==> config.mk <==
export PLATFORM = ihp-sg13g2
export DESIGN_NAME = mul_pipe_ctrl
export DESIGN_NICKNAME = d
export VERILOG_FILES = /design/src/rtl/mul_pipe_ctrl.sv
export SDC_FILE = /design/constraint.sdc
export NUM_CORES = 1
export LEC_CHECK = 0
export ABC_AREA = 1
export BUFFER_PORTS_ARGS = -buffer_cell sg13g2_buf_2
export CAP_MARGIN = 20
export CORE_MARGIN = 18
export CORE_UTILIZATION = 50
export CTS_BUF_LIST = sg13g2_buf_8 sg13g2_buf_16
export DETAILED_ROUTE_END_ITERATION = 8
export GPL_TIMING_DRIVEN = 0
export PLACE_DENSITY = 0.83
export SYNTH_ARGS = -nofsm -noshare
export SYNTH_HDL_FRONTEND = slang
export SYNTH_SLANG_ARGS = --single-unit
==> constraint.sdc <==
create_clock -name clk -period 3.6 [get_ports clk]
set_input_delay 0.54 -clock clk [delete_from_list [all_inputs] [get_ports clk]]
set_output_delay 0.54 -clock clk [all_outputs]
set_load 0.03 [all_outputs]
==> src/rtl/mul_pipe_ctrl.sv <==
// -----------------------------------------------------------------------------
// mul_pipe_ctrl
//
// Control and result stage wrapped around an external combinational signed
// 32x32 multiplier. Requests arrive over a valid/ready handshake, are held in
// the operand stage (S1) that drives the multiplier, and the corrected 32-bit
// result is captured in the result stage (S2), which presents it together with
// the request tag over a second valid/ready handshake.
//
// The multiplier always computes a signed x signed product. The unsigned and
// mixed-sign forms are recovered here by adding the operand-sign correction
// terms to the upper half of that product.
//
// Ports
//   clk         clock, all state updates on the rising edge
//   rst_n       asynchronous active-low reset
//   flush       synchronous kill of every in-flight operation
//   req_valid   request present
//   req_ready   a request can be accepted this cycle
//   req_op      0 MUL, 1 MULH, 2 MULHSU, 3 MULHU
//   req_rs1     operand A
//   req_rs2     operand B
//   req_tag     opaque tag, returned unchanged with the result
//   mul_in1     multiplier operand A (S1 register)
//   mul_in2     multiplier operand B (S1 register)
//   mul_out     signed 64-bit product of mul_in1 * mul_in2
//   resp_valid  result present
//   resp_ready  consumer accepts the result
//   resp_data   32-bit result
//   resp_tag    tag belonging to resp_data
// -----------------------------------------------------------------------------
module mul_pipe_ctrl #(
    parameter int TAG_W = 5
) (
    input  logic             clk,
    input  logic             rst_n,
    input  logic             flush,
    input  logic             req_valid,
    output logic             req_ready,
    input  logic [1:0]       req_op,
    input  logic [31:0]      req_rs1,
    input  logic [31:0]      req_rs2,
    input  logic [TAG_W-1:0] req_tag,
    output logic [31:0]      mul_in1,
    output logic [31:0]      mul_in2,
    input  logic [63:0]      mul_out,
    output logic             resp_valid,
    input  logic             resp_ready,
    output logic [31:0]      resp_data,
    output logic [TAG_W-1:0] resp_tag
);

    typedef enum logic [1:0] {
        OP_MUL    = 2'd0,
        OP_MULH   = 2'd1,
        OP_MULHSU = 2'd2,
        OP_MULHU  = 2'd3
    } op_e;

    // ---------------------------------------------------------------------
    // Stage registers
    // ---------------------------------------------------------------------
    logic             s1_valid_reg;
    op_e              s1_op_reg;
    logic [31:0]      s1_a_reg;
    logic [31:0]      s1_b_reg;
    logic [TAG_W-1:0] s1_tag_reg;

    logic             s2_valid_reg;
    logic [31:0]      s2_data_reg;
    logic [TAG_W-1:0] s2_tag_reg;

    logic             s1_valid_next;
    logic             s2_valid_next;
    logic [31:0]      result_next;

    // ---------------------------------------------------------------------
    // Handshake / advance conditions
    // ---------------------------------------------------------------------
    logic s2_free;
    logic s1_adv;
    logic accept;

    assign s2_free = !s2_valid_reg || resp_ready;
    assign s1_adv  = s1_valid_reg && s2_free;

    // S1 can take a new request when it is empty or is emptying this cycle.
    // Depends only on flush, resp_ready and state; never on req_valid.
    assign req_ready = !flush && (!s1_valid_reg || s1_adv);
    assign accept    = req_valid && req_ready;

    // ---------------------------------------------------------------------
    // Sign correction of the signed product.
    //
    // Treating an operand with bit 31 set as unsigned adds 2^32 to its value,
    // which adds (other operand << 32) to the product. Only the upper half is
    // affected, so MUL never needs a correction.
    // ---------------------------------------------------------------------
    logic [63:0] corr_from_b;   // applied when B is treated as unsigned
    logic [63:0] corr_from_a;   // applied when A is treated as unsigned
    logic [63:0] product_adj;

    assign corr_from_b = s1_b_reg[31] ? {s1_a_reg, 32'd0} : 64'd0;
    assign corr_from_a = s1_a_reg[31] ? {s1_b_reg, 32'd0} : 64'd0;

    always_comb begin
        product_adj = mul_out;
        result_next = 32'd0;
        case (s1_op_reg)
            OP_MULHSU: product_adj = mul_out + corr_from_b;
            OP_MULHU:  product_adj = mul_out + corr_from_b + corr_from_a;
            default:   product_adj = mul_out;
        endcase
        if (s1_op_reg == OP_MUL) begin
            result_next = product_adj[31:0];
        end else begin
            result_next = product_adj[63:32];
        end
    end

    // ---------------------------------------------------------------------
    // Valid-bit next state. Flush wins over everything; a response that is
    // handshaken in the flush cycle has already been delivered.
    // ---------------------------------------------------------------------
    always_comb begin
        s1_valid_next = s1_valid_reg;
        s2_valid_next = s2_valid_reg;
        if (flush) begin
            s1_valid_next = 1'b0;
            s2_valid_next = 1'b0;
        end else begin
            if (accept) begin
                s1_valid_next = 1'b1;
            end else if (s1_adv) begin
                s1_valid_next = 1'b0;
            end

            if (s1_adv) begin
                s2_valid_next = 1'b1;
            end else if (resp_ready) begin
                s2_valid_next = 1'b0;
            end
        end
    end

    always_ff @(posedge clk or negedge rst_n) begin
        if (!rst_n) begin
            s1_valid_reg <= 1'b0;
            s2_valid_reg <= 1'b0;
        end else begin
            s1_valid_reg <= s1_valid_next;
            s2_valid_reg <= s2_valid_next;
        end
    end

    // ---------------------------------------------------------------------
    // S1 operand register: loads only on accept, so the multiplier inputs
    // stay stable while the stage is stalled.
    // ---------------------------------------------------------------------
    always_ff @(posedge clk or negedge rst_n) begin
        if (!rst_n) begin
            s1_op_reg  <= OP_MUL;
            s1_a_reg   <= 32'd0;
            s1_b_reg   <= 32'd0;
            s1_tag_reg <= '0;
        end else if (accept) begin
            s1_op_reg  <= op_e'(req_op);
            s1_a_reg   <= req_rs1;
            s1_b_reg   <= req_rs2;
            s1_tag_reg <= req_tag;
        end
    end

    // ---------------------------------------------------------------------
    // S2 result register: loads on advance and otherwise holds, which keeps
    // resp_data/resp_tag stable while the consumer stalls.
    // ---------------------------------------------------------------------
    always_ff @(posedge clk or negedge rst_n) begin
        if (!rst_n) begin
            s2_data_reg <= 32'd0;
            s2_tag_reg  <= '0;
        end else if (s1_adv) begin
            s2_data_reg <= result_next;
            s2_tag_reg  <= s1_tag_reg;
        end
    end

    // ---------------------------------------------------------------------
    // Outputs
    // ---------------------------------------------------------------------
    assign mul_in1    = s1_a_reg;
    assign mul_in2    = s1_b_reg;
    assign resp_valid = s2_valid_reg;
    assign resp_data  = s2_data_reg;
    assign resp_tag   = s2_tag_reg;

endmodule

---- Word level (Yosys, flattened, before mapping) ----
Index checks and enable logic that the tools add are counted.
word-level totals
  flip-flop bits (word level) ............. 110
  bits of input ports ..................... 140
  output and inout bits ................... 103
  logic and storage cells ................. 33
cells by class
  add/subtract/negate cells ............... 2
  eq/ne operators ......................... 2
  multiplexer cells ....................... 10
  reductions and logical operators ........ 11
operators by type and width
  kind                  number
  $add A64 B64 Y64      2
  $mux W64              2
  $pmux W64 S2          1
  $mux W32              1
  $mux W1               6
  $reduce_bool A3 Y1    2
  $eq A2 B2 Y1 const B  2
  $logic_and A1 B1 Y1   3
  $logic_not A1 Y1      3
  $logic_not A2 Y1      1
  $logic_or A1 B1 Y1    2

---- Logic depth before layout (Yosys ltp) ----
Gate-level depths: netlist of run 1.
  depth after elaboration ................. 8
  gate-level depth with buffers ........... 46
  mapped depth without buffers ............ 44

---- Worst setup path before layout of run 1 ----
OpenSTA, ideal clock, no wires.
  path type ............................... input port to flip-flop
  start point ............................. input port mul_out[32]
  end point ............................... register s2_data_reg[31] (netlist: resp_data[31])
  library setup time ...................... 0.117 ns
  arrival time ............................ 3.384 ns
  required time ........................... 3.483 ns
  path slack .............................. 0.099 ns
  stages .................................. 42
  path buffers ............................ 0
  cells stage by stage .................... nand3_1 -> o21ai_1 -> nand2_2 -> nand2_2 -> nand3_1 -> nand2_2 -> nand2_2 -> nand2_2 -> nand3_1 -> nand2_2 -> nand3_1 -> nand2_2 -> nand3_1 -> nand2_2 -> nand3_1 -> nand2_2 -> nand2_2 -> nand2_2 -> [... 6 more ...] -> nand3_1 -> nand2_2 -> nand3_1 -> nand2_2 -> nand3_1 -> nand2_2 -> nand3_1 -> nand2_2 -> inv_2 -> nand2b_2 -> nand3_1 -> nand2_2 -> nand2_1 -> nand2_1 -> nand3_1 -> nand2_1 -> nand2_2 -> nand2_2
between the ends
  word-level cells in the longest chain between the ends .. 4
ends and longest elaborated chain
  what                  RTL line  text
  from (decl)           46        input logic [63:0] mul_out,
  $add A64 B64 Y64 *    110, 111
  $add A64 B64 Y64      111       OP_MULHU: product_adj = mul_out + corr_from_b + corr_from_a;
  $pmux W64 S2 *        109       case (s1_op_reg)
  $mux W32 *            114       if (s1_op_reg == OP_MUL) begin
  to (signal assigned)  183       s2_data_reg <= result_next;
  to (decl)             70        logic [31:0] s2_data_reg;
Every way passes the cells marked *; elsewhere a longest branch is shown, timed or not.
A chain may end at the register's enable or synchronous reset.

---- Final worst setup path of run 1 ----
Ends and elaborated chain as after synthesis.

==> summary.md, run 1 <==
| Metric | Value |
|---|---|
| Run status | finished, violations left |
| Failing checks | max-fanout violations, negative setup slack |
| Ys flop type | dfrbpq_1 |
| Area occupied by multi-input gates | around 7900 µm² |
| Post-Place Setup Slack | -576 ps |
| Layout Nets | 1687 |
| Share of the yosys chip area belonging to registers | 37.3% |
| Switching part of the total | about 33% |
| Clock sinks | between 100 and 150 |
| Hold Path Class | reg2reg |
| Power density cells | about 270 nW/µm² |
| Final WS setup | -99.9 ps |
| Max-fanout violation count | 1 |
| Drt first pass iters | 5 |
| H-tree depth | 4 |
| Syn_nets | between 1k and 1.5k |
| Total power | 4.92 mW |
| WL/cell | approximately 28 µm |
| # fillers | approximately 1.5k |
| Register area | 5390 µm² |
| Fin. Hold Viols | 0 |
| Minimum clock period | about 3700 ps |
| GPL Wtd Cong | approximately 0.56 |
| Avg Inst Size Synth | roughly 12 µm² |
| Total GRT Usage | 13.3% |
| Synth cell types | 32 |
| Placed Area | between 15000 and 20000 µm² |
| Synthesized flop and latch total | between 100 and 150 |
| Vias in the first global route | around 8.9k |
| Max Cap Violations | 0 |
| CP delay by family, top | simple AND/OR/NAND/NOR gates |
| CP Class | in2reg |
| Critical path arrival | between 3000 and 4000 ps |
| Root Buffer | buf_8 |
| Leakage | 714 nW |
| DR iter-0 viols | ~600 |
| Crit-path max cell delay | ~170 ps |
| Synth top area share | between 30% and 40% |
| Syn-to-layout area delta | 28.4% |
| Tcrit/Tclk final | 103% |
| CP Launch Type | input pin |
| Inserted Diodes | 0 |
| Yosys synthesis warning count | 1 |
| Post-route ant nets | 0 |
| Count leader, synth | nand2_1 |
| Area of the core | between 20000 and 30000 µm² |
| Dominant cells by area after synthesis | dfrbpq_1 37%, nand2_1 8.3%, o21ai_1 8.2% |
| Die width | about 210 µm |
| Clk Latency, worst-skew pair | 310 ps |
| Critical path fanouts, max | 3 |
| End-of-flow core utilization | approximately two thirds |
| Mapped cell area | between 10000 and 15000 µm² |
| Via density | slightly below 6 |
| Worst Path Required | 3790 ps |
| Relative slew slack | between 80 and 90% |
| Design Area, Final | ~19000 µm² |
| I/O pins | around 240 |
| Global-route wire length before repair | between 60000 and 70000 µm |
| Clock transition at the registers of the reported paths | ~30 ps |
| Slew @ Worst Pin | about 350 ps |
| CTS tree | built |
| Cts-stage hold buffer count | 0 |
| Largest net degree at the start of global routing | 17 |
| GR Overflow Total | 0 |
| Sequential Power Share | between 40% and 50% |
| Worst Skew | a little over 7 ps |
| Commonest cells in the netlist | 165 x nand2_1, 158 x inv_1, 130 x o21ai_1 |
| Share of cells above drive strength 1 | a little under a quarter |
| Routed wire length | approximately 43000 µm |
| VDD IR-drop max | around 3.5 mV |
| Crit path top cell by count | nand2_2 |
| Switch Pwr | 1.63 mW |
| Final Max Slew Viols | 0 |
| Tapcells | 0 |
| HPWL after DPL | between 30000 and 40000 µm |
| Unrepaired setup endpoints after global routing | true |
| CTS Buf Count | 17 |
| Critical Path End Type | flop |
| Initial antenna violation count | 0 |
| Area leader, netlist | dfrbpq_1 |
| Die area | between 40000 and 50000 µm² |
| Port Buf Inserts | 242 |
| Slowest CP cell | xor2_1 |
| Cells after Synth | around 1.2k |
| Clock network fraction of design power | a little over a fifth |
| Number of cell rows | 44 |
| Vias after detailed routing | around 9.2k |
| Buf/Inv on CP | 3 |
| Die height | ~210 µm |
| Clock buffer depth | 2 |
| Cell Int Power | approximately 3.3 mW |
| Final setup viols | 3 |
| Initial Util | 51.2% |
| Fmax | around 0.27 GHz |
| Number of remaining DRC errors | 0 |
| Combinational fraction of design power | 38.1% |
[kinds of logic after synthesis]
logic type,after synthesis,synth area share [%]
and+or+nand+nor,558,32.7
xor gates and xnor gates,21,2.11
AOI/OAI and AO/OA,243,15.9
buffers and inverters,210,8.76
muxes,25,3.14
DFF,110,37.3
[routing by layer]
layer	global-route usage, %	wire [µm]	up-vias
Metal1	-	-	4634
Metal3	21.1	18700	430
Metal4	1.16	3220	6
Metal2	32.1	21200	4082
Metal5	0	55	-
[repair_timing]
| item | CTS | global route |
|---|---|---|
| setup endpoints to repair | 10 | 9 |
| setup buffers | 26 | 30 |
| pin swaps | 14 | 20 |
| resized for setup | 20 | 34 |
[layout by cell type (no fill, tap or decap), types with 2 or more instances in the layout]
cell and instances:
inv_1 158, mux2_1 25, buf_2 243, buf_1 163, nand2_1 148, xor2_1 5
o21ai_1 130, nand3b_1 2, dfrbpq_1 108, nand2b_2 3, nand4_1 3, and2_1 5
nor2_2 8, a21oi_1 88, nand2_2 66, inv_2 3, buf_16 19, nor3_1 32
nand3_1 94, a22oi_1 8, nor2b_2 9, a21oi_2 3, a221oi_1 13, xnor2_1 16
nor2_1 97, nor2b_1 25, dfrbpq_2 2, nor3_2 6, nand2b_1 58, buf_8 3
[worst register-to-register path: cells and delay by family, from the launching register on]
| family | cells | stage delay, ps |
|---|---|---|
| AOI/OAI and AO/OA | 1 | 60 |
| xor gates and xnor gates | 1 | 150 |
| buffers and inverters | 6 | 420 |
| DFF | 1 | 230 |
| and+or+nand+nor | 34 | 2710 |
[final timing paths]
kind / from / end / slack, ps / cells after the start
setup reg to reg: mul_in2[31]$_DFFE_PN0P_ / resp_data[31]$_DFFE_PN0P_ / -60 / 42
max in group asynchronous: rst_n / mul_in2[29]$_DFFE_PN0P_ / 2220 / 5
min in group asynchronous: rst_n / resp_data[20]$_DFFE_PN0P_ / 640 / 2
hold / removal: resp_tag[0]$_DFFE_PN0P_ / resp_tag[0]$_DFFE_PN0P_ / 290 / 2
hold reg to reg: resp_tag[0]$_DFFE_PN0P_ / resp_tag[0]$_DFFE_PN0P_ / 290 / 2
setup / recovery: mul_out[32] / resp_data[31]$_DFFE_PN0P_ / -100 / 43
[metrics by stage]
step | std cells | hold WS [ps] | setup TNS, ps
2_1_floorplan | 1167 | 271 | 0
3_3_place_gp | 1409 | 278 | -2470
3_5_place_dp | 1474 | 282 | -3430
4_1_cts | 1519 | 292 | -3.49
5_1_grt | 1547 | 302 | -1760
6_report | 1547 | 292 | -231
[layout make-up]
cell class | count | area share [%]
Sequential cell | 110 | 29.1
Timing Repair Buffer | 362 | 17.2
Buffer | 49 | 2.10
Clock buffer | 17 | 4.04
Clock inverter | 2 | 0.0587
Multi-Input combinational cell | 847 | 42.8
Inverter | 160 | 4.79
[power groups by stage]
stage	sequential [mW]	clock, mW	combinational [mW]
2_1_floorplan	2.22	0	0.972
3_3_place_gp	2.02	0	1.65
3_5_place_dp	2.02	0	1.73
4_1_cts	2.01	1.04	1.78
5_1_grt	2.03	1.08	2.05
6_report	2.01	1.03	1.88
Power figures use the tool's default switching activity.
==> run 2: changes to the inputs <==
--- a/config.mk
+++ b/config.mk
@@ -8,7 +8,7 @@
 export ABC_AREA = 1
 export BUFFER_PORTS_ARGS = -buffer_cell sg13g2_buf_2
 export CAP_MARGIN = 20
-export CORE_MARGIN = 18
+export CORE_MARGIN = 20
 export CORE_UTILIZATION = 50
 export CTS_BUF_LIST = sg13g2_buf_8 sg13g2_buf_16
 export DETAILED_ROUTE_END_ITERATION = 8
==> run 2 against run 1 <==
Compared with the run above: the run still ends with max-fanout violations, negative setup slack unresolved; final cell count up 2.5%; hold slack improved by 1.6 ps; clock-buffer cell count is the same; first-iteration DRC count rose by 3.5%; critical path depth shrank 1; flip-flop and latch count unchanged; combinational power increased by 9%; sequential power is essentially flat; maximum frequency shrank 1.3%; via count up 3.0%; critical path type unchanged; critical endpoint unchanged; largest power group is now combinational cells.
==> summary.md, run 2 (synthesis gave the netlist of run 1 again) <==
| Metric | Value |
|---|---|
| Run status | finished, violations left |
| Failing checks | max-fanout violations, negative setup slack |
| Clk Latency, worst-skew pair | 300 ps (about the same) |
| # fillers | 1480 (-2.6%) |
| Initial antenna violation count | 0 (unchanged) |
| GR Overflow Total | 0 (unchanged) |
| Fmax | 0.267 GHz (-1.3%) |
| Crit path depth | 42 (-2.3%) |
| Fin cells | 1586 (+2.5%) |
| DR iter-0 viols | 620 (+3.5%) |
| Total GRT Usage | 13.0% (-0.29 points) |
| Setup TNS | -497 ps (-266 ps) |
| Hold Path Class | reg2reg |
| Inst Count DP | 1473 (-0.068%) |
| Die area | 44100 µm² (+3.9%) |
| Critical Path End Type | flop |
| CTS Buf Count | 17 (unchanged) |
| Power density cells | 269 nW/µm² (+1.2%) |
| CP Launch Type | input pin |
| Reg-to-reg critical path startpoint | mul_in2[31]$_DFFE_PN0P_ |
| Drt first pass iters | 5 (unchanged) |
| Final setup viols | 6 (+3) |
| Inserted Diodes | 0 (unchanged) |
| Global-route wire length before repair | 64000 µm (+1.8%) |
| Cts-stage hold buffer count | 0 (unchanged) |
| Final Max Slew Viols | 0 (unchanged) |
| Final WS setup | -148 ps (-48.3 ps) |
| Minimum clock period | 3750 ps (+48.3 ps) |
| Via density | 5.94 (+0.42%) |
| Placed Area | 17100 µm² (about the same) |
| Number of remaining DRC errors | 0 (unchanged) |
| Post-Place Setup Slack | -550 ps (+26.7 ps) |
| Initial Util | 51.2% (unchanged) |
| Fin. Hold Viols | 0 (unchanged) |
| CP delay by family, top | simple AND/OR/NAND/NOR gates |
| Area of the core | 28200 µm² (unchanged) |
| Layout Nets | 1726 (+2.3%) |
| Vias after detailed routing | 9422 (+3.0%) |
| Register area | 5390 µm² (about the same) |
| Unrepaired setup endpoints after global routing | true |
| Die height | 210 µm (+1.9%) |
| CP Class | in2reg |
| Post-route ant nets | 0 (unchanged) |
| Clock sinks | 110 (unchanged) |
| Port Buf Inserts | 242 (unchanged) |
| CTS tree | built |
| Crit path top cell by count | nand2_2 |
| Critical path arrival | 3940 ps (+50 ps) |
| WHS Path Cells | 2 (unchanged) |
| Root Buffer | buf_8 |
| Worst Skew | 3.69 ps (-3.57 ps) |
| GPL Wtd Cong | 0.586 (+4.8%) |
| Commonest non-fill, non-tap cell in the layout | buf_2 |
| Leakage | 701 nW (-1.8%) |
| Max Cap Violations | 0 (unchanged) |
| Slew @ Worst Pin | 371 ps (+17.3 ps) |
| Number of cell rows | 44 (unchanged) |
| Crit-path max cell delay | 140 ps (-30 ps) |
| Share of cells above drive strength 1 | 24.4% (+0.74 points) |
| Relative slew slack | 85.2% (-0.69 points) |
| Min-delay src | resp_data[11]$_DFFE_PN0P_ |
| Hold endpoint | resp_data[11]$_DFFE_PN0P_ |
| Tcrit/Tclk final | 104% (+1.3 points) |
| Clock buffer depth | 2 (unchanged) |
| Die width | 210 µm (+1.9%) |
| Max-fanout violation count | 1 (unchanged) |
| R2r endpoint | resp_data[31]$_DFFE_PN0P_ |
| Tapcells | 0 (unchanged) |
| Syn-to-layout area delta | 31.4% |
| I/O pins | 243 (unchanged) |
| HPWL after DPL | 35800 µm (+1.2%) |
| Total power | 5.09 mW (+3.6%) |
| Most frequent cells in the layout | 247 x buf_2, 189 x buf_1, 158 x inv_1 |
| Worst Path Required | 3790 ps (about the same) |
| End-of-flow core utilization | 67.3% (+1.5 points) |
| Clock transition at the registers of the reported paths | 30 ps (about the same) |
| Hold_ws | 294 ps (+1.62 ps) |
| Buf/Inv on CP | 3 (unchanged) |
| Area occupied by multi-input gates | 7960 µm² (+0.41%) |
| Design Area, Final | 19000 µm² (+2.3%) |
| H-tree depth | 4 (unchanged) |
| WL/cell | 28.3 µm (+1.1%) |
| Vias in the first global route | 8953 (+1.0%) |
| Register-to-register setup slack | -90 ps (-30 ps) |
| Largest net degree at the start of global routing | 17 (unchanged) |
| Slowest CP cell | o21ai_1 |
| Critical path fanouts, max | 5 (+2) |
| R2R cell count | 41 (-2.4%) |
| VDD IR-drop max | 4.20 mV (+21%) |
| Routed wire length | 44800 µm (+3.7%) |
run 2: cell count changes in the layout (fill, tap and decap cells not counted), sizes merged:
cell,delta
buf,+39
run 2: repair_timing:
| item | 4_1_cts | 5_1_grt |
|---|---|---|
| setup buffers | 52 | 47 |
| pin swaps | 15 | 27 |
| endpoints found under the setup margin | 9 | 11 |
| gates resized for setup | 16 | 58 |
run 2: routing by layer:
layer   share of wire [%]  wire length (µm)  global-route usage (%)  vias up
Metal3                 43             19400                    20.3      472
Metal5               0.14                61                       0        -
Metal4                8.6              3870                    1.46       11
Metal1                  -                 -                       -     4715
Metal2                 48             21500                    31.4     4224
run 2: how the worst max path moves through the flow:
stage                                           end   startpoint
final                     resp_data[31]$_DFFE_PN0P_  mul_out[32]
after global routing      resp_data[31]$_DFFE_PN0P_  mul_out[32]
after detailed placement  resp_data[30]$_DFFE_PN0P_  mul_out[32]
after global placement    resp_data[30]$_DFFE_PN0P_  mul_out[32]
after CTS                 resp_data[31]$_DFFE_PN0P_  mul_out[32]
after floorplan           resp_data[31]$_DFFE_PN0P_  mul_out[32]
run 2: final cells by class:
class,count,share of cell area [%]
Multi-Input combinational cell,847,42.0
Sequential cell,110,28.4
Timing Repair Buffer,401,18.9
Inverter,160,4.69
Clock buffer,17,3.95
Buffer,49,2.06
Clock inverter,2,0.0574
run 2: report_power, final:
group	switching, mW	internal [mW]
clock	0.359	0.667
combinational	1.25	0.802
sequential	0.0848	1.93
run 2: worst min-delay path, cell delays in order, from the launching register on:
cell      delay, ps
dfrbpq_1        180
nand2_1          40
o21ai_1          40
==> run 3: changes to the inputs <==
--- a/config.mk
+++ b/config.mk
@@ -9,11 +9,11 @@
 export BUFFER_PORTS_ARGS = -buffer_cell sg13g2_buf_2
 export CAP_MARGIN = 20
 export CORE_MARGIN = 20
-export CORE_UTILIZATION = 50
+export CORE_UTILIZATION = 55
 export CTS_BUF_LIST = sg13g2_buf_8 sg13g2_buf_16
 export DETAILED_ROUTE_END_ITERATION = 8
 export GPL_TIMING_DRIVEN = 0
-export PLACE_DENSITY = 0.83
+export PLACE_DENSITY = 0.87
 export SYNTH_ARGS = -nofsm -noshare
 export SYNTH_HDL_FRONTEND = slang
 export SYNTH_SLANG_ARGS = --single-unit
==> constraint.sdc (replaced) <==
create_clock -name clk -period 3.8 [get_ports clk]
set_input_delay 0.57 -clock clk [delete_from_list [all_inputs] [get_ports clk]]
set_output_delay 0.57 -clock clk [all_outputs]
set_load 0.03 [all_outputs]
==> run 3 against run 2 <==
Compared with the run above: the flow finishes with violations (max-fanout violations); via count fell by 1.6%; clock skew about the same; first-iteration DRC count up 9.7%; die area fell by 7.4%; combinational power shrank 14%; non-clock buffer count decreased by 42; global-route usage grew 0.43 points; hold slack got worse by 5.3 ps; sequential power decreased by 5%; sequential share of layout area is 0.74 points higher; total power shrank 8.5%; core utilization is 4.7 points higher; critical path type unchanged; critical endpoint unchanged; largest cell class unchanged; largest power group is now sequential cells.
==> summary.md, run 3 (synthesis gave the netlist of run 1 again) <==
| Metric | Value |
|---|---|
| Setup TNS | 0 ps (+497 ps) |
| Metal3 WL | 18800 µm (-3.0%) |
| Critical path fanouts, max | 5 (unchanged) |
| CTS Buf Count | 17 (unchanged) |
| Critical Path End Type | flop |
| Tapcells | 0 (unchanged) |
| Largest net degree at the start of global routing | 17 (unchanged) |
| Routed wire length | 43400 µm (-3.2%) |
| Post-route ant nets | 0 (unchanged) |
| Number of remaining DRC errors | 0 (unchanged) |
| HPWL after DPL | 35100 µm (-2.1%) |
| Slowest CP cell | nand3_1 |
| Share of cells above drive strength 1 | 23.6% (-0.83 points) |
| Vias in the first global route | 8494 (-5.1%) |
| Unrepaired setup endpoints after global routing | true |
| H-tree depth | 4 (unchanged) |
| Leakage | 578 nW (-17%) |
| Total GRT Usage | 13.4% (+0.43 points) |
| Clock buffer depth | 2 (unchanged) |
| CTS tree | built |
| Clock sinks | 110 (unchanged) |
| Failing checks | max-fanout violations |
| I/O pins | 243 (unchanged) |
| GR Overflow Total | 0 (unchanged) |
| Port Buf Inserts | 242 (unchanged) |
| Die height | 202 µm (-3.8%) |
| Inserted Diodes | 0 (unchanged) |
| Clock transition at the registers of the reported paths | 30 ps (about the same) |
| Metal4 WL | 3140 µm (-19%) |
| CP Class | in2reg |
| Initial antenna violation count | 0 (unchanged) |
| Drt first pass iters | 5 (unchanged) |
| Tcrit/Tclk final | ~99% |
| WL/cell | 28.1 µm (-0.56%) |
| DR iter-0 viols | 680 (+9.7%) |
| Run status | finished, violations left |
| Crit-path max cell delay | 160 ps (+20 ps) |
| Clk Latency, worst-skew pair | 300 ps (about the same) |
| R2R cell count | 42 (+2.4%) |
| Syn-to-layout area delta | 28.1% |
| Final WS setup | 41.5 ps (+190 ps) |
| Max Cap Violations | 0 (unchanged) |
| Die area | 40800 µm² (-7.4%) |
| Final setup viols | 0 (-6) |
| Post-Place Setup Slack | -352 ps (+198 ps) |
| Initial Util | 56.2% (+5.0 points) |
| Area of the core | 25700 µm² (-8.9%) |
| Global-route wire length before repair | 61700 µm (-3.6%) |
| Layout Nets | 1684 (-2.4%) |
| Via density | 6.01 (+1.1%) |
| Worst Skew | 3.73 ps (+0.0408 ps) |
| CP Launch Type | input pin |
| GPL Wtd Cong | 0.574 (-2.0%) |
| Relative slew slack | 84.3% (-0.91 points) |
| Crit path top cell by count | nand2_2 |
| Fin. Hold Viols | 0 (unchanged) |
| Vias after detailed routing | 9275 (-1.6%) |
| Number of cell rows | 42 (-4.5%) |
| WHS Path Cells | 2 (unchanged) |
| Fmax | around 0.27 GHz |
| Slew @ Worst Pin | 394 ps (+22.8 ps) |
| Power density cells | 252 nW/µm² (-6.1%) |
| VDD IR-drop max | 4.88 mV (+16%) |
| Hold Path Class | reg2reg |
| Worst Path Required | 3980 ps (+190 ps) |
| Root Buffer | buf_8 |
| Final Max Slew Viols | 0 (unchanged) |
| Most frequent cells in the layout | 243 x buf_2, 159 x buf_1, 157 x inv_1 |
| Critical path arrival | 3940 ps (about the same) |
| Commonest non-fill, non-tap cell in the layout | buf_2 |
| Die width | 202 µm (-3.8%) |
| Minimum clock period | 3760 ps |
| Max-fanout violation count | 1 (unchanged) |
| Metal2 wire length | 21400 µm (-0.49%) |
[run 3: cell types whose count changed in the layout (fill, tap and decap cells not counted), moves of 2 or more]
cell	change
nor2_1	+4
nor2_2	-4
buf_2	-4
nand2_1	+7
buf_1	-30
buf_8	-6
buf_4	-2
nand2_2	-7
[run 3: area by class of cell]
type / instances / area, µm²
clock buffer: 17 / 749
sequential: 110 / 5390
inverter: 160 / 884
fill: 1246 / 7190
buffer: 50 / 414
clock inverter: 2 / 10.9
multi-input combinational: 847 / 7910
timing repair buffer: 358 / 3130
[run 3: timing repair]
action                                  in CTS  in global routing
setup buffers                               10                 42
gates resized for setup                      6                 43
pin swaps                                    7                 29
hold buffers                                 0                  0
endpoints found under the setup margin       7                  8
[run 3: stage by stage]
step | total power [mW] | area [µm²] | utilization (%) | std cells | hold WS (ps)
final | 4.66 | 18500 | 72.0 | 1544 | 288
after CTS | 4.55 | 18000 | 69.9 | 1503 | 290
after floorplan | 3.02 | 14400 | - | 1167 | 271
after global routing | 4.88 | 18500 | 72.0 | 1544 | 307
after detailed placement | 3.55 | 17100 | 66.6 | 1474 | 281
after global placement | 3.47 | 16600 | 64.8 | 1409 | 277
[run 3: worst paths after layout]
path                       slack, ps                         to               startpoint
hold / removal                   290    resp_tag[2]$_DFFE_PN0P_  resp_tag[2]$_DFFE_PN0P_
min in group asynchronous        650  resp_data[21]$_DFFE_PN0P_                    rst_n
max in group asynchronous       2410    mul_in1[29]$_DFFE_PN0P_                    rst_n
setup reg to reg                  80  resp_data[31]$_DFFE_PN0P_  mul_in2[31]$_DFFE_PN0P_
hold reg to reg                  290    resp_tag[2]$_DFFE_PN0P_  resp_tag[2]$_DFFE_PN0P_
setup / recovery                  40  resp_data[31]$_DFFE_PN0P_              mul_out[32]
[run 3: routing by layer]
| layer | global-route usage (%) | share of wire [%] | up-vias |
|---|---|---|---|
| Metal1 | - | - | 4639 |
| Metal2 | 33.6 | 49 | 4137 |
| Metal3 | 21.1 | 43 | 494 |
| Metal4 | 0.398 | 7.2 | 5 |
| Metal5 | 0 | 0.11 | - |
[run 3: power breakdown]
part           switching (mW)  internal, mW
registers              0.0823          1.83
clock network           0.346         0.632
logic                    1.12         0.651
[run 3: critical path, delay by kind of cell]
kind            cells  cell delay (ps)
simple gates       39             3080
buf+inv             2              150
compound gates      1              130
